`config.mk`:
```
export PLATFORM = ihp-sg13g2
export DESIGN_NAME = rd_req_arbiter
export DESIGN_NICKNAME = d
export VERILOG_FILES = /design/src/rtl/rd_req_arbiter.sv
export SDC_FILE = /design/constraint.sdc
export NUM_CORES = 1
export LEC_CHECK = 0
export BUFFER_PORTS_ARGS = -buffer_cell sg13g2_buf_2
export CAP_MARGIN = 20
export CORE_MARGIN = 25
export CORE_UTILIZATION = 45
export DETAILED_ROUTE_END_ITERATION = 6
export HOLD_SLACK_MARGIN = 0.12
export PLACE_DENSITY = 0.77
export SLEW_MARGIN = 20
export SYNTH_ARGS = -nofsm -noshare
export SYNTH_HDL_FRONTEND = slang
export SYNTH_SLANG_ARGS = --single-unit
```
`constraint.sdc`:
```
create_clock -name clk -period 1.2 [get_ports clk]
set_clock_uncertainty 0.2 [all_clocks]
set_input_delay 0.06 -clock clk [delete_from_list [all_inputs] [get_ports clk]]
set_output_delay 0.06 -clock clk [all_outputs]
set_load 0.01 [all_outputs]
```
`src/rtl/rd_req_arbiter.sv`:
```
// Round-robin arbiter sharing one AXI read path between two refill ports.
// One outstanding 4-beat INCR burst; watchdog aborts a stalled data phase.
module rd_req_arbiter #(
  parameter logic [3:0] ID0        = 4'h1,
  parameter logic [3:0] ID1        = 4'h2,
  parameter int         TMO_CYCLES = 1023
) (
  input  logic         clk,
  input  logic         rst,
  input  logic         req0_valid,
  input  logic [31:0]  req0_addr,
  output logic         req0_ready,
  output logic         rsp0_valid,
  output logic [127:0] rsp0_data,
  input  logic         req1_valid,
  input  logic [31:0]  req1_addr,
  output logic         req1_ready,
  output logic         rsp1_valid,
  output logic [127:0] rsp1_data,
  output logic         arvalid,
  input  logic         arready,
  output logic [31:0]  araddr,
  output logic [3:0]   arid,
  output logic [7:0]   arlen,
  output logic [2:0]   arsize,
  output logic [1:0]   arburst,
  output logic         next_rrq,
  output logic [3:0]   next_rid,
  input  logic         rdat_m_valid,
  input  logic [127:0] rdat_m_data,
  output logic         busy,
  output logic         timeout_err
);

  typedef enum logic [1:0] {
    S_IDLE,
    S_ADDR,
    S_DATA
  } state_t;

  localparam logic [9:0] TMO_M1 = 10'(TMO_CYCLES - 1);

  state_t         r_state;
  state_t         w_nstate;
  logic           r_rr_ptr;
  logic           r_winner;
  logic           r_first;
  logic [9:0]     r_wdog;
  logic           r_tmo;
  logic [31:0]    r_araddr;
  logic [3:0]     r_arid;
  logic           r_rsp0_v;
  logic           r_rsp1_v;
  logic [127:0]   r_rsp0_d;
  logic [127:0]   r_rsp1_d;
  logic           w_gnt0;
  logic           w_gnt1;
  logic           w_tmo_hit;
  logic [31:0]    w_sel_addr;
  logic           w_unused;

  // Low address nibble is replaced by the line alignment.
  assign w_unused = ^{req0_addr[3:0], req1_addr[3:0]};

  assign w_tmo_hit  = (r_state == S_DATA) & ~rdat_m_valid
                    & (r_wdog == TMO_M1);
  assign w_sel_addr = w_gnt1 ? req1_addr : req0_addr;

  // Grant selection and next-state decode.
  always_comb begin
    w_gnt0   = 1'b0;
    w_gnt1   = 1'b0;
    w_nstate = r_state;
    unique case (r_state)
      S_IDLE: begin
        w_gnt0 = req0_valid & (~req1_valid | ~r_rr_ptr);
        w_gnt1 = req1_valid & (~req0_valid | r_rr_ptr);
        if (w_gnt0 | w_gnt1)
          w_nstate = S_ADDR;
      end
      S_ADDR: begin
        if (arready)
          w_nstate = S_DATA;
      end
      S_DATA: begin
        if (rdat_m_valid | w_tmo_hit)
          w_nstate = S_IDLE;
      end
      default: w_nstate = S_IDLE;
    endcase
  end

  // State register.
  always_ff @(posedge clk) begin
    if (rst)
      r_state <= S_IDLE;
    else
      r_state <= w_nstate;
  end

  // Request capture, watchdog and response registers.
  always_ff @(posedge clk) begin
    if (rst) begin
      r_rr_ptr <= 1'b0;
      r_winner <= 1'b0;
      r_first  <= 1'b0;
      r_wdog   <= '0;
      r_tmo    <= 1'b0;
      r_araddr <= '0;
      r_arid   <= '0;
      r_rsp0_v <= 1'b0;
      r_rsp1_v <= 1'b0;
      r_rsp0_d <= '0;
      r_rsp1_d <= '0;
    end else begin
      r_rsp0_v <= 1'b0;
      r_rsp1_v <= 1'b0;
      unique case (r_state)
        S_IDLE: begin
          if (w_gnt0 | w_gnt1) begin
            r_araddr <= {w_sel_addr[31:4], 4'h0};
            r_arid   <= w_gnt1 ? ID1 : ID0;
            r_winner <= w_gnt1;
            r_rr_ptr <= ~w_gnt1;
            r_first  <= 1'b1;
            r_wdog   <= '0;
          end
        end
        S_ADDR: begin
          r_first <= 1'b0;
          r_wdog  <= '0;
        end
        S_DATA: begin
          if (rdat_m_valid) begin
            if (r_winner) begin
              r_rsp1_v <= 1'b1;
              r_rsp1_d <= rdat_m_data;
            end else begin
              r_rsp0_v <= 1'b1;
              r_rsp0_d <= rdat_m_data;
            end
          end else if (w_tmo_hit) begin
            r_tmo <= 1'b1;
          end else begin
            r_wdog <= r_wdog + 10'd1;
          end
        end
        default: ;
      endcase
    end
  end

  assign req0_ready  = w_gnt0;
  assign req1_ready  = w_gnt1;
  assign rsp0_valid  = r_rsp0_v;
  assign rsp1_valid  = r_rsp1_v;
  assign rsp0_data   = r_rsp0_d;
  assign rsp1_data   = r_rsp1_d;
  assign arvalid     = (r_state == S_ADDR);
  assign araddr      = r_araddr;
  assign arid        = r_arid;
  assign arlen       = 8'd3;
  assign arsize      = 3'b010;
  assign arburst     = 2'b01;
  assign next_rrq    = (r_state == S_ADDR) & r_first;
  assign next_rid    = r_arid;
  assign busy        = (r_state != S_IDLE);
  assign timeout_err = r_tmo;

endmodule

```
==> results.toml, run 1 <==
[finish]
area_growth_pct = 102.6
drive_above_1_share = 0.4644
layout_commonest_cell = "buf_2"
final_nets = 3078
num-fill-cells = 859
final_cell_count_no_fill = 2881
final_cell_mix = "buf_2, dlygate4sd3_1, nand2_2, tiehi, dfrbpq_1"
antenna_cells = 0

[sta]
maxSlewViolCount = 0
rsz0062_at_grt = "yes"
fin_ws_ps = -353.9
max_clock_freq_ghz = 0.6436
setup_viol = 307
drv_fanout = 0
fin_crit_ps = 1554
fin_crit_sh = 1.295
worst_pin_slew_ps = 326.3
finalHoldViolations = 0
max_slew_margin = 0.8699

[place]
hpwlAfterDp_um = 55790
dpl_worst_slack_ps = -209.8
dpl.cell_count = 2274
portBuffers = 485
place_congestion = 0.6019

[critical_path]
cp.arrival_ps = 1530
rrSetupSlack_ps = -290
cpPeakStageDelay_ps = 400
cp_max_fo = 7
crit_buf_inv = 4
critPathCaptureType = "flop"
cpMaxStageDelayCell = "dlygate4sd3_1"
cp_cell_sequence = "dlygate4sd3_1, buf_2, nor2_1, nand2b_1, buf_4, buf_1, nand2_1, a21oi_2"
worstSetupPathType = "input pin to flop"
cp_top_family = "buffers and inverters"
start_kind = "input pin"
cp.required_ps = 1170

[cts]
cts_max_level = 3
path_clk_slew_ps = 30
cts_tree = "built"
clk_latency_ps = 310
cts_buffer_depth = 3
cts_root_buffer = "buf_8"
clkSinkCount = 302
cts_buffers = 47

[die]
fp.dieW_um = 281.1
rows = 60
io_pins = 515
dieArea_um2 = 79000
core_um2 = 52250
initial_core_util = 0.4598
die_h_um = 281.1
tap_cells = 0

[power_and_ir_drop]
peakVddDrop_v = 0.01083
pwr_density_cell_nw_per_um2 = 527.7
power.leakage_nw = 945.4

[global_routing]
grt.total_usage = 0.1676
grt_overflow = 0
grt_max_degree = 9
antenna_found_initial = 0
grt_pass1_wl_um = 149400
grt_pass1_vias = 16772

[yosys]
ys_seq_area_frac = 0.6158
yosys_register_bits = 302
syn-instance-count = 1387
ys_types = 29
synth_area_per_cell_um2 = 17.32
netlist_top_cells_area = "dfrbpq_1, nand2_1, a21oi_1, buf_8, buf_1"
synth_warnings = 1
synth_top_cell_by_area = "dfrbpq_1"
netlist_area_um2 = 24030
synth_top_area_share = 0.6158

[hold_path]
hp-class = "flop to flop"

[detailed_routing]
wirelength_um = 133900
wl_per_cell_um = 46.46
postRouteAntennaNets = 0
dr_total_vias = 19366
first_pass_iters = 5
drtIter0Drc = 2487
viasPerCell = 6.722
drc_errors = 0

[status]
violations = "setup timing"
status = "finished, violations left"

[flow_run]
drv_cap = 0
metal layers:
metal | GRT usage | wire (µm) | vias to the layer above
Metal5 | 0.0006443 | 771 | -
Metal4 | 0.03064 | 23350 | 94
Metal3 | 0.2110 | 47570 | 2241
Metal2 | 0.4571 | 62170 | 9591
Metal1 | - | - | 7440
power by group:
group | switching [mW] | internal (mW) | total (mW)
sequential | 0.101 | 13.9 | 14.0
clock | 3.55 | 5.40 | 8.94
combinational | 1.35 | 1.44 | 2.79
tightest hold or removal path: stages, from the launching register on:
cell and delay (ps):
dfrbpq_1 180, nand2_2 40, a21oi_2 50
final timing paths:
| check | endpoint | depth (start not counted) | start |
|---|---|---|---|
| max | araddr[13] | 8 | req0_valid |
| min | rsp1_data[85] | 2 | rsp1_data[85] |
| max reg2reg | r_wdog[2] | 6 | r_wdog[9] |
| min reg2reg | rsp1_data[85] | 2 | rsp1_data[85] |
cell type report:
type                       instances  area [µm²]  area share
inverter                           6       34.47   0.0007082
clock buffer                      49        2027     0.04163
sequential                       302       14800      0.3041
multi-input combinational        939       10270      0.2109
clock inverter                     1       7.258   0.0001491
timing repair buffer            1261       19200      0.3944
tie                              323        2344     0.04816
synth_stat cells, drive strengths merged:
cell / instances
tiehi: 1
nand3b: 6
nand2b: 5
buf: 138
tielo: 1
nand4: 3
and4: 1
nor3: 4
nand3: 2
and2: 2
o21ai: 9
nor4: 1
or4: 1
a22oi: 27
inv: 6
nor2: 19
mux2: 2
a21oi: 303
nand2: 547
and3: 5
nor2b: 1
or2: 1
dfrbpq: 302
registers in the layout (all words and copies together) (netlist names):
signal	count
araddr	28
arid	1
r_first	1
r_state	2
r_wdog	10
r_winner	1
rsp0_data	128
rsp0_valid	1
rsp1_data	128
rsp1_valid	1
timeout_err	1
through the flow:
| stage | hold WS [ps] | total power [mW] | setup TNS [ps] | instance area [µm²] | util |
|---|---|---|---|---|---|
| after detailed placement | 39.61 | 15.19 | -14230 | 31850 | 0.6095 |
| after global placement | 35.55 | 15.16 | -5146 | 31840 | 0.6093 |
| final | 104.9 | 25.69 | -54610 | 48680 | 0.9316 |
| after floorplan | -34.24 | 14.56 | -316.5 | 26370 | - |
| after global routing | 120.5 | 25.97 | -63780 | 48680 | 0.9316 |
| after CTS | 91.34 | 24.28 | -11440 | 43590 | 0.8343 |
what timing repair did:
action	in CTS	in global routing
hold buffers	471	7
gates cloned	0	0
gates resized for setup	227	678
setup buffers	30	53
pin swaps	90	193
hold endpoints to repair	302	7
endpoints found under the setup margin	291	305
logic make-up after synthesis:
logic type | synth area share
AOI/OAI and AO/OA | 0.1302
buffers and inverters | 0.06533
DFF | 0.6158
muxes | 0.001510
other | 0.0006042
and+or+nand+nor | 0.1865
(Power assumes the default switching activity.)
==> run 2: changes to the inputs <==
--- a/config.mk
+++ b/config.mk
@@ -11,7 +11,7 @@
 export CORE_UTILIZATION = 45
 export DETAILED_ROUTE_END_ITERATION = 6
 export HOLD_SLACK_MARGIN = 0.12
-export PLACE_DENSITY = 0.77
+export PLACE_DENSITY = 0.74
 export SLEW_MARGIN = 20
 export SYNTH_ARGS = -nofsm -noshare
 export SYNTH_HDL_FRONTEND = slang
==> constraint.sdc (replaced) <==
create_clock -name clk -period 1.43 [get_ports clk]
set_clock_uncertainty 0.2 [all_clocks]
set_input_delay 0.0715 -clock clk [delete_from_list [all_inputs] [get_ports clk]]
set_output_delay 0.0715 -clock clk [all_outputs]
set_load 0.01 [all_outputs]
==> run 2 against run 1 <==
Die area unchanged. The flow still finishes with violations (setup timing). Largest power group unchanged. Via count decreased by 12%. First-iteration DRC count decreased by 34%. Non-clock buffer count shrank 107. Critical path depth decreased by 2. Sequential cell count unchanged. Cell count decreased by 3.7%. Global-route usage shrank 1.9 points. Sequential power decreased by 16%. Clock power is 19% lower. Critical endpoint is now rsp0_data[52].
==> results.toml, run 2 (same netlist as run 1, synthesis figures left out) <==
[detailed_routing]
drt-metal2-wl_um = 51270
first_pass_iters = 5
wl_per_cell_um = 36.69
drc_errors = 0
viasPerCell = 6.141
highest_layer = "Metal5"
dr_wl_metal3_um = 37270
dr_total_vias = 17034
drtIter0Drc = 1641
wirelength_um = 101800
postRouteAntennaNets = 0
wl_metal4_um = 12940

[global_routing]
antenna_found_initial = 0
grt_overflow = 0
grt_pass1_wl_um = 134200
grt_max_degree = 9
grt.total_usage = 0.1490
grt_pass1_vias = 15711

[sta]
max_clock_freq_ghz = 0.6815
fin_ws_ps = -37.25
fin_crit_sh = 1.026
worst_pin_slew_ps = 229.0
fin_tns_setup_ps = -55.62
finalHoldViolations = 0
setup_viol = 5
maxSlewViolCount = 0
max_slew_margin = 0.9087
holdWs_ps = 97.59
fin_crit_ps = 1467
drv_fanout = 0

[critical_path]
reg2reg_depth = 9
start_kind = "input pin"
regToRegStartpoint = "r_state[1]"
cp.required_ps = 1390
critPathCaptureType = "flop"
cp.arrival_ps = 1420
worstSetupPathType = "input pin to flop"
cp_max_fo = 2
rrSetupSlack_ps = -10
r2r-end = "rsp0_data[58]"

[die]
tap_cells = 0
die_h_um = 281.1
io_pins = 515
initial_core_util = 0.4598
fp.dieW_um = 281.1
core_um2 = 52250
rows = 60
dieArea_um2 = 79000

[cts]
cts_root_buffer = "buf_8"
clk_latency_ps = 310
cts_buffer_depth = 3
cts_max_level = 3
clkSinkCount = 302
cts_tree = "built"
cts_buffers = 47
path_clk_slew_ps = 30

[finish]
area_growth_pct = 71.61
final_cell_count_no_fill = 2774
final_nets = 2971
fin_area_um2 = 41230
utilization = 0.7890
final_cell_mix = "nand2_1, buf_2, dlygate4sd3_1, tiehi, dfrbpq_1"
drive_above_1_share = 0.2404
layout_commonest_cell = "nand2_1"
antenna_cells = 0

[power_and_ir_drop]
pwr_density_cell_nw_per_um2 = 500.2
peakVddDrop_v = 0.01642
fin_total_pwr_mw = 20.62
power.leakage_nw = 1144

[place]
dpl.cell_count = 2244
dpl_worst_slack_ps = -172.9
placed_area_um2 = 31050
hpwlAfterDp_um = 55090
place_congestion = 0.6136
portBuffers = 485

[hold_path]
hold_path_depth = 2
hold_path_end = "araddr[5]"
min-delay-start = "araddr[5]"
hp-class = "flop to flop"

[status]
status = "finished, violations left"
violations = "setup timing"

[flow_run]
drv_cap = 0
==> run 2: changes by cell type in the layout (fill, tap and decap cells not counted), sizes merged <==
cell         change
buf             -94
dlygate4sd3     -13
==> run 2: repair_timing <==
item	in CTS	in global routing
endpoints found under the hold margin	301	6
hold buffers	460	6
setup buffers	3	12
pin swaps	2	9
gates resized for setup	9	83
setup endpoints to repair	43	253
==> run 2: power by group <==
part,internal [mW],switching (mW),total [mW]
Sequential,11.6,0.0661,11.7
Combinational,0.866,0.810,1.68
Clock,4.52,2.72,7.24
==> run 2: worst max path at each step <==
stage | from | depth (start not counted) | to | slack, ps
floorplan | r_wdog[1] | 8 | r_wdog[8] | 150
global placement | r_state[1] | 6 | rsp1_data[93] | 30
detailed placement | r_state[1] | 8 | rsp1_data[101] | -170
CTS | r_state[1] | 8 | rsp0_data[34] | 2
global route | r_state[0] | 6 | araddr[18] | -70
finish | rdat_m_data[52] | 6 | rsp0_data[52] | -40
==> run 2: final cells by class <==
type                    instances  area (µm²)
flip-flops and latches        302       14800
clock inverters                 1       7.258
tie cells                     323        2344
clock buffers                  49        2027
multi-input cells             939        7780
repair buffers               1154       14240
fillers                      1737       11020
inverters                       6       32.66
==> run 2: worst max-delay path, stage by stage <==
cell and delay (ps):
dlygate4sd3_1 340, dlygate4sd3_1 370, buf_2 90, dlygate4sd3_1 380, nand2_1 60, a21oi_1 110
==> run 2: layer usage <==
layer / track usage / up-vias
Metal1: - / 7231
Metal2: 0.4014 / 8396
Metal3: 0.1980 / 1379
Metal4: 0.01849 / 28
Metal5: 0.001117 / -
==> run 3: changes to the inputs <==
--- a/config.mk
+++ b/config.mk
@@ -7,11 +7,11 @@
 export LEC_CHECK = 0
 export BUFFER_PORTS_ARGS = -buffer_cell sg13g2_buf_2
 export CAP_MARGIN = 20
-export CORE_MARGIN = 25
 export CORE_UTILIZATION = 45
 export DETAILED_ROUTE_END_ITERATION = 6
 export HOLD_SLACK_MARGIN = 0.12
 export PLACE_DENSITY = 0.74
+export SKIP_LAST_GASP = 1
 export SLEW_MARGIN = 20
 export SYNTH_ARGS = -nofsm -noshare
 export SYNTH_HDL_FRONTEND = slang
==> run 3 against run 2 <==
Critical endpoint is now rsp0_data[84]. Via count fell by 0.90%. The run now ends clean. Sequential share of layout area barely moved. Die area fell by 10%. Count of clock-buffer cells in the layout did not move. Largest power group unchanged. Setup slack improved by 49 ps. Highest routed layer unchanged. Combinational power barely moved. Cell count fell by 0.18%. Sequential cell count did not move.
==> results.toml, run 3 (same netlist as run 1, synthesis figures left out) <==
[status]
status = "finished, final reports clean"

[detailed_routing]
wirelength_um = 95930
wl_per_cell_um = 34.64
drt-metal2-wl_um = 48110
postRouteAntennaNets = 0
dr_total_vias = 16880
drc_errors = 0
viasPerCell = 6.096
drtIter0Drc = 1755
dr_wl_metal3_um = 35600
first_pass_iters = 5
wl_metal4_um = 12130

[critical_path]
reg2reg_depth = 7
rrSetupSlack_ps = 30
cp_cell_sequence = "dlygate4sd3_1, dlygate4sd3_1, buf_2, dlygate4sd3_1, nand2_1, a21oi_1"
cp_top_family = "buffers and inverters"
cp_max_fo = 2
cpPeakStageDelay_ps = 390
start_kind = "input pin"
critPathCaptureType = "flop"
crit_buf_inv = 4
regToRegStartpoint = "r_state[1]"
cpMaxStageDelayCell = "dlygate4sd3_1"
cp.required_ps = 1410
path_common_cell = "dlygate4sd3_1"
r2r-end = "rsp0_data[102]"
worstSetupPathType = "input pin to flop"
cp.arrival_ps = 1400

[place]
dpl.cell_count = 2246
place_congestion = 0.5997
portBuffers = 485
hpwlAfterDp_um = 51260
dpl_worst_slack_ps = -21.73

[finish]
final_nets = 2966
layout_commonest_cell = "nand2_1"
num-fill-cells = 1756
multiInputGateArea_um2 = 7747
final_cell_mix = "nand2_1, buf_2, dlygate4sd3_1, tiehi, dfrbpq_1"
drive_above_1_share = 0.2398
area_growth_pct = 71.54
final_cell_count_no_fill = 2769
antenna_cells = 0
seqCellArea_um2 = 14800

[power_and_ir_drop]
peakVddDrop_v = 0.01206
fin_total_pwr_mw = 20.63
power.switching_mw = 3.572
clockPowerShare = 0.350
power_frac_comb = 0.083
p_int_mw = 17.06
sequentialPowerShare = 0.567
power.leakage_nw = 1146
p_sw_frac = 0.1732
pwr_density_cell_nw_per_um2 = 500.5

[die]
rows = 60
initial_core_util = 0.4598
die_h_um = 266.1
io_pins = 515
core_um2 = 52250
dieArea_um2 = 70790
tap_cells = 0
fp.dieW_um = 266.1

[sta]
worst_pin_slew_ps = 206.0
fin_crit_ps = 1418
maxSlewViolCount = 0
max_slew_margin = 0.9179
drv_fanout = 0
rsz0062_at_grt = "yes"
fin_crit_sh = 0.9917
max_clock_freq_ghz = 0.7052
fin_tns_setup_ps = 0
finalHoldViolations = 0
fin_ws_ps = 11.91
setup_viol = 0

[cts]
cts_root_buffer = "buf_8"
clk_latency_ps = 300
cts_buffers = 47
clkSinkCount = 302
path_clk_slew_ps = 30
cts_buffer_depth = 3
cts_max_level = 3
cts_tree = "built"

[hold_path]
min-delay-start = "araddr[7]"
hp-class = "flop to flop"
hold_path_end = "araddr[7]"
hold_path_depth = 2

[global_routing]
grt.total_usage = 0.1628
grt_max_degree = 9
antenna_found_initial = 0
grt_pass1_vias = 16022
grt_pass1_wl_um = 131100
grt_overflow = 0

[flow_run]
drv_cap = 0
==> run 3: cell types whose count changed in the layout (fill, tap and decap cells not counted), sizes merged <==
| cell | change |
|---|---|
| buf | -3 |
| dlygate4sd3 | -2 |
==> run 3: metal layers <==
layer | up-vias | GRT usage | share of wire
Metal5 | - | 0.0004433 | 0.0010
Metal4 | 18 | 0.02980 | 0.13
Metal3 | 1436 | 0.2138 | 0.37
Metal2 | 8204 | 0.4324 | 0.50
Metal1 | 7222 | - | -
==> run 3: tightest hold or removal path: stages (launching register included) <==
cell      delay (ps)
dfrbpq_1         170
nand2_1           40
a21oi_1           50
==> run 3: stage by stage <==
stage / instance area (µm²) / hold WS [ps] / utilization
floorplan: 26360 / -22.74 / -
global placement: 31300 / 48.45 / 0.5990
detailed placement: 31310 / 51.47 / 0.5991
CTS: 40880 / 91.19 / 0.7823
global route: 41210 / 122.8 / 0.7887
finish: 41210 / 97.06 / 0.7887
==> run 3: power groups by stage <==
stage	clock (mW)	sequential (mW)	combinational [mW]
after floorplan	0	11.8	0.413
after global placement	0	11.8	0.911
after detailed placement	0	11.8	0.925
after CTS	7.01	11.7	1.49
after global routing	7.45	11.7	1.80
final	7.22	11.7	1.71
==> run 3: worst max path at each step <==
stage / start / cells past startpoint / end / slack [ps]
2_1_floorplan: r_wdog[1] / 8 / r_wdog[8] / 150
3_3_place_gp: r_state[1] / 7 / rsp0_data[41] / 30
3_5_place_dp: r_state[1] / 7 / rsp1_data[64] / -20
4_1_cts: r_state[0] / 4 / req0_ready / 0.09
5_1_grt: r_state[1] / 7 / rsp0_data[102] / -60
6_report: rdat_m_data[84] / 6 / rsp0_data[84] / 10
==> run 3: final cells by class <==
type                            instances  area share
Sequential cell                       302      0.3591
Timing Repair Buffer                 1149      0.3459
Multi-Input combinational cell        939      0.1880
Tie cell                              323     0.05688
Clock buffer                           49     0.04917
Inverter                                6   0.0007924
Clock inverter                          1   0.0001761
==> run 3: repair_timing <==
item,4_1_cts,5_1_grt
resized for setup,6,54
endpoints found under the hold margin,302,5
endpoints found under the setup margin,19,170
pin swaps,2,7
hold buffers,460,5
setup buffers,2,8
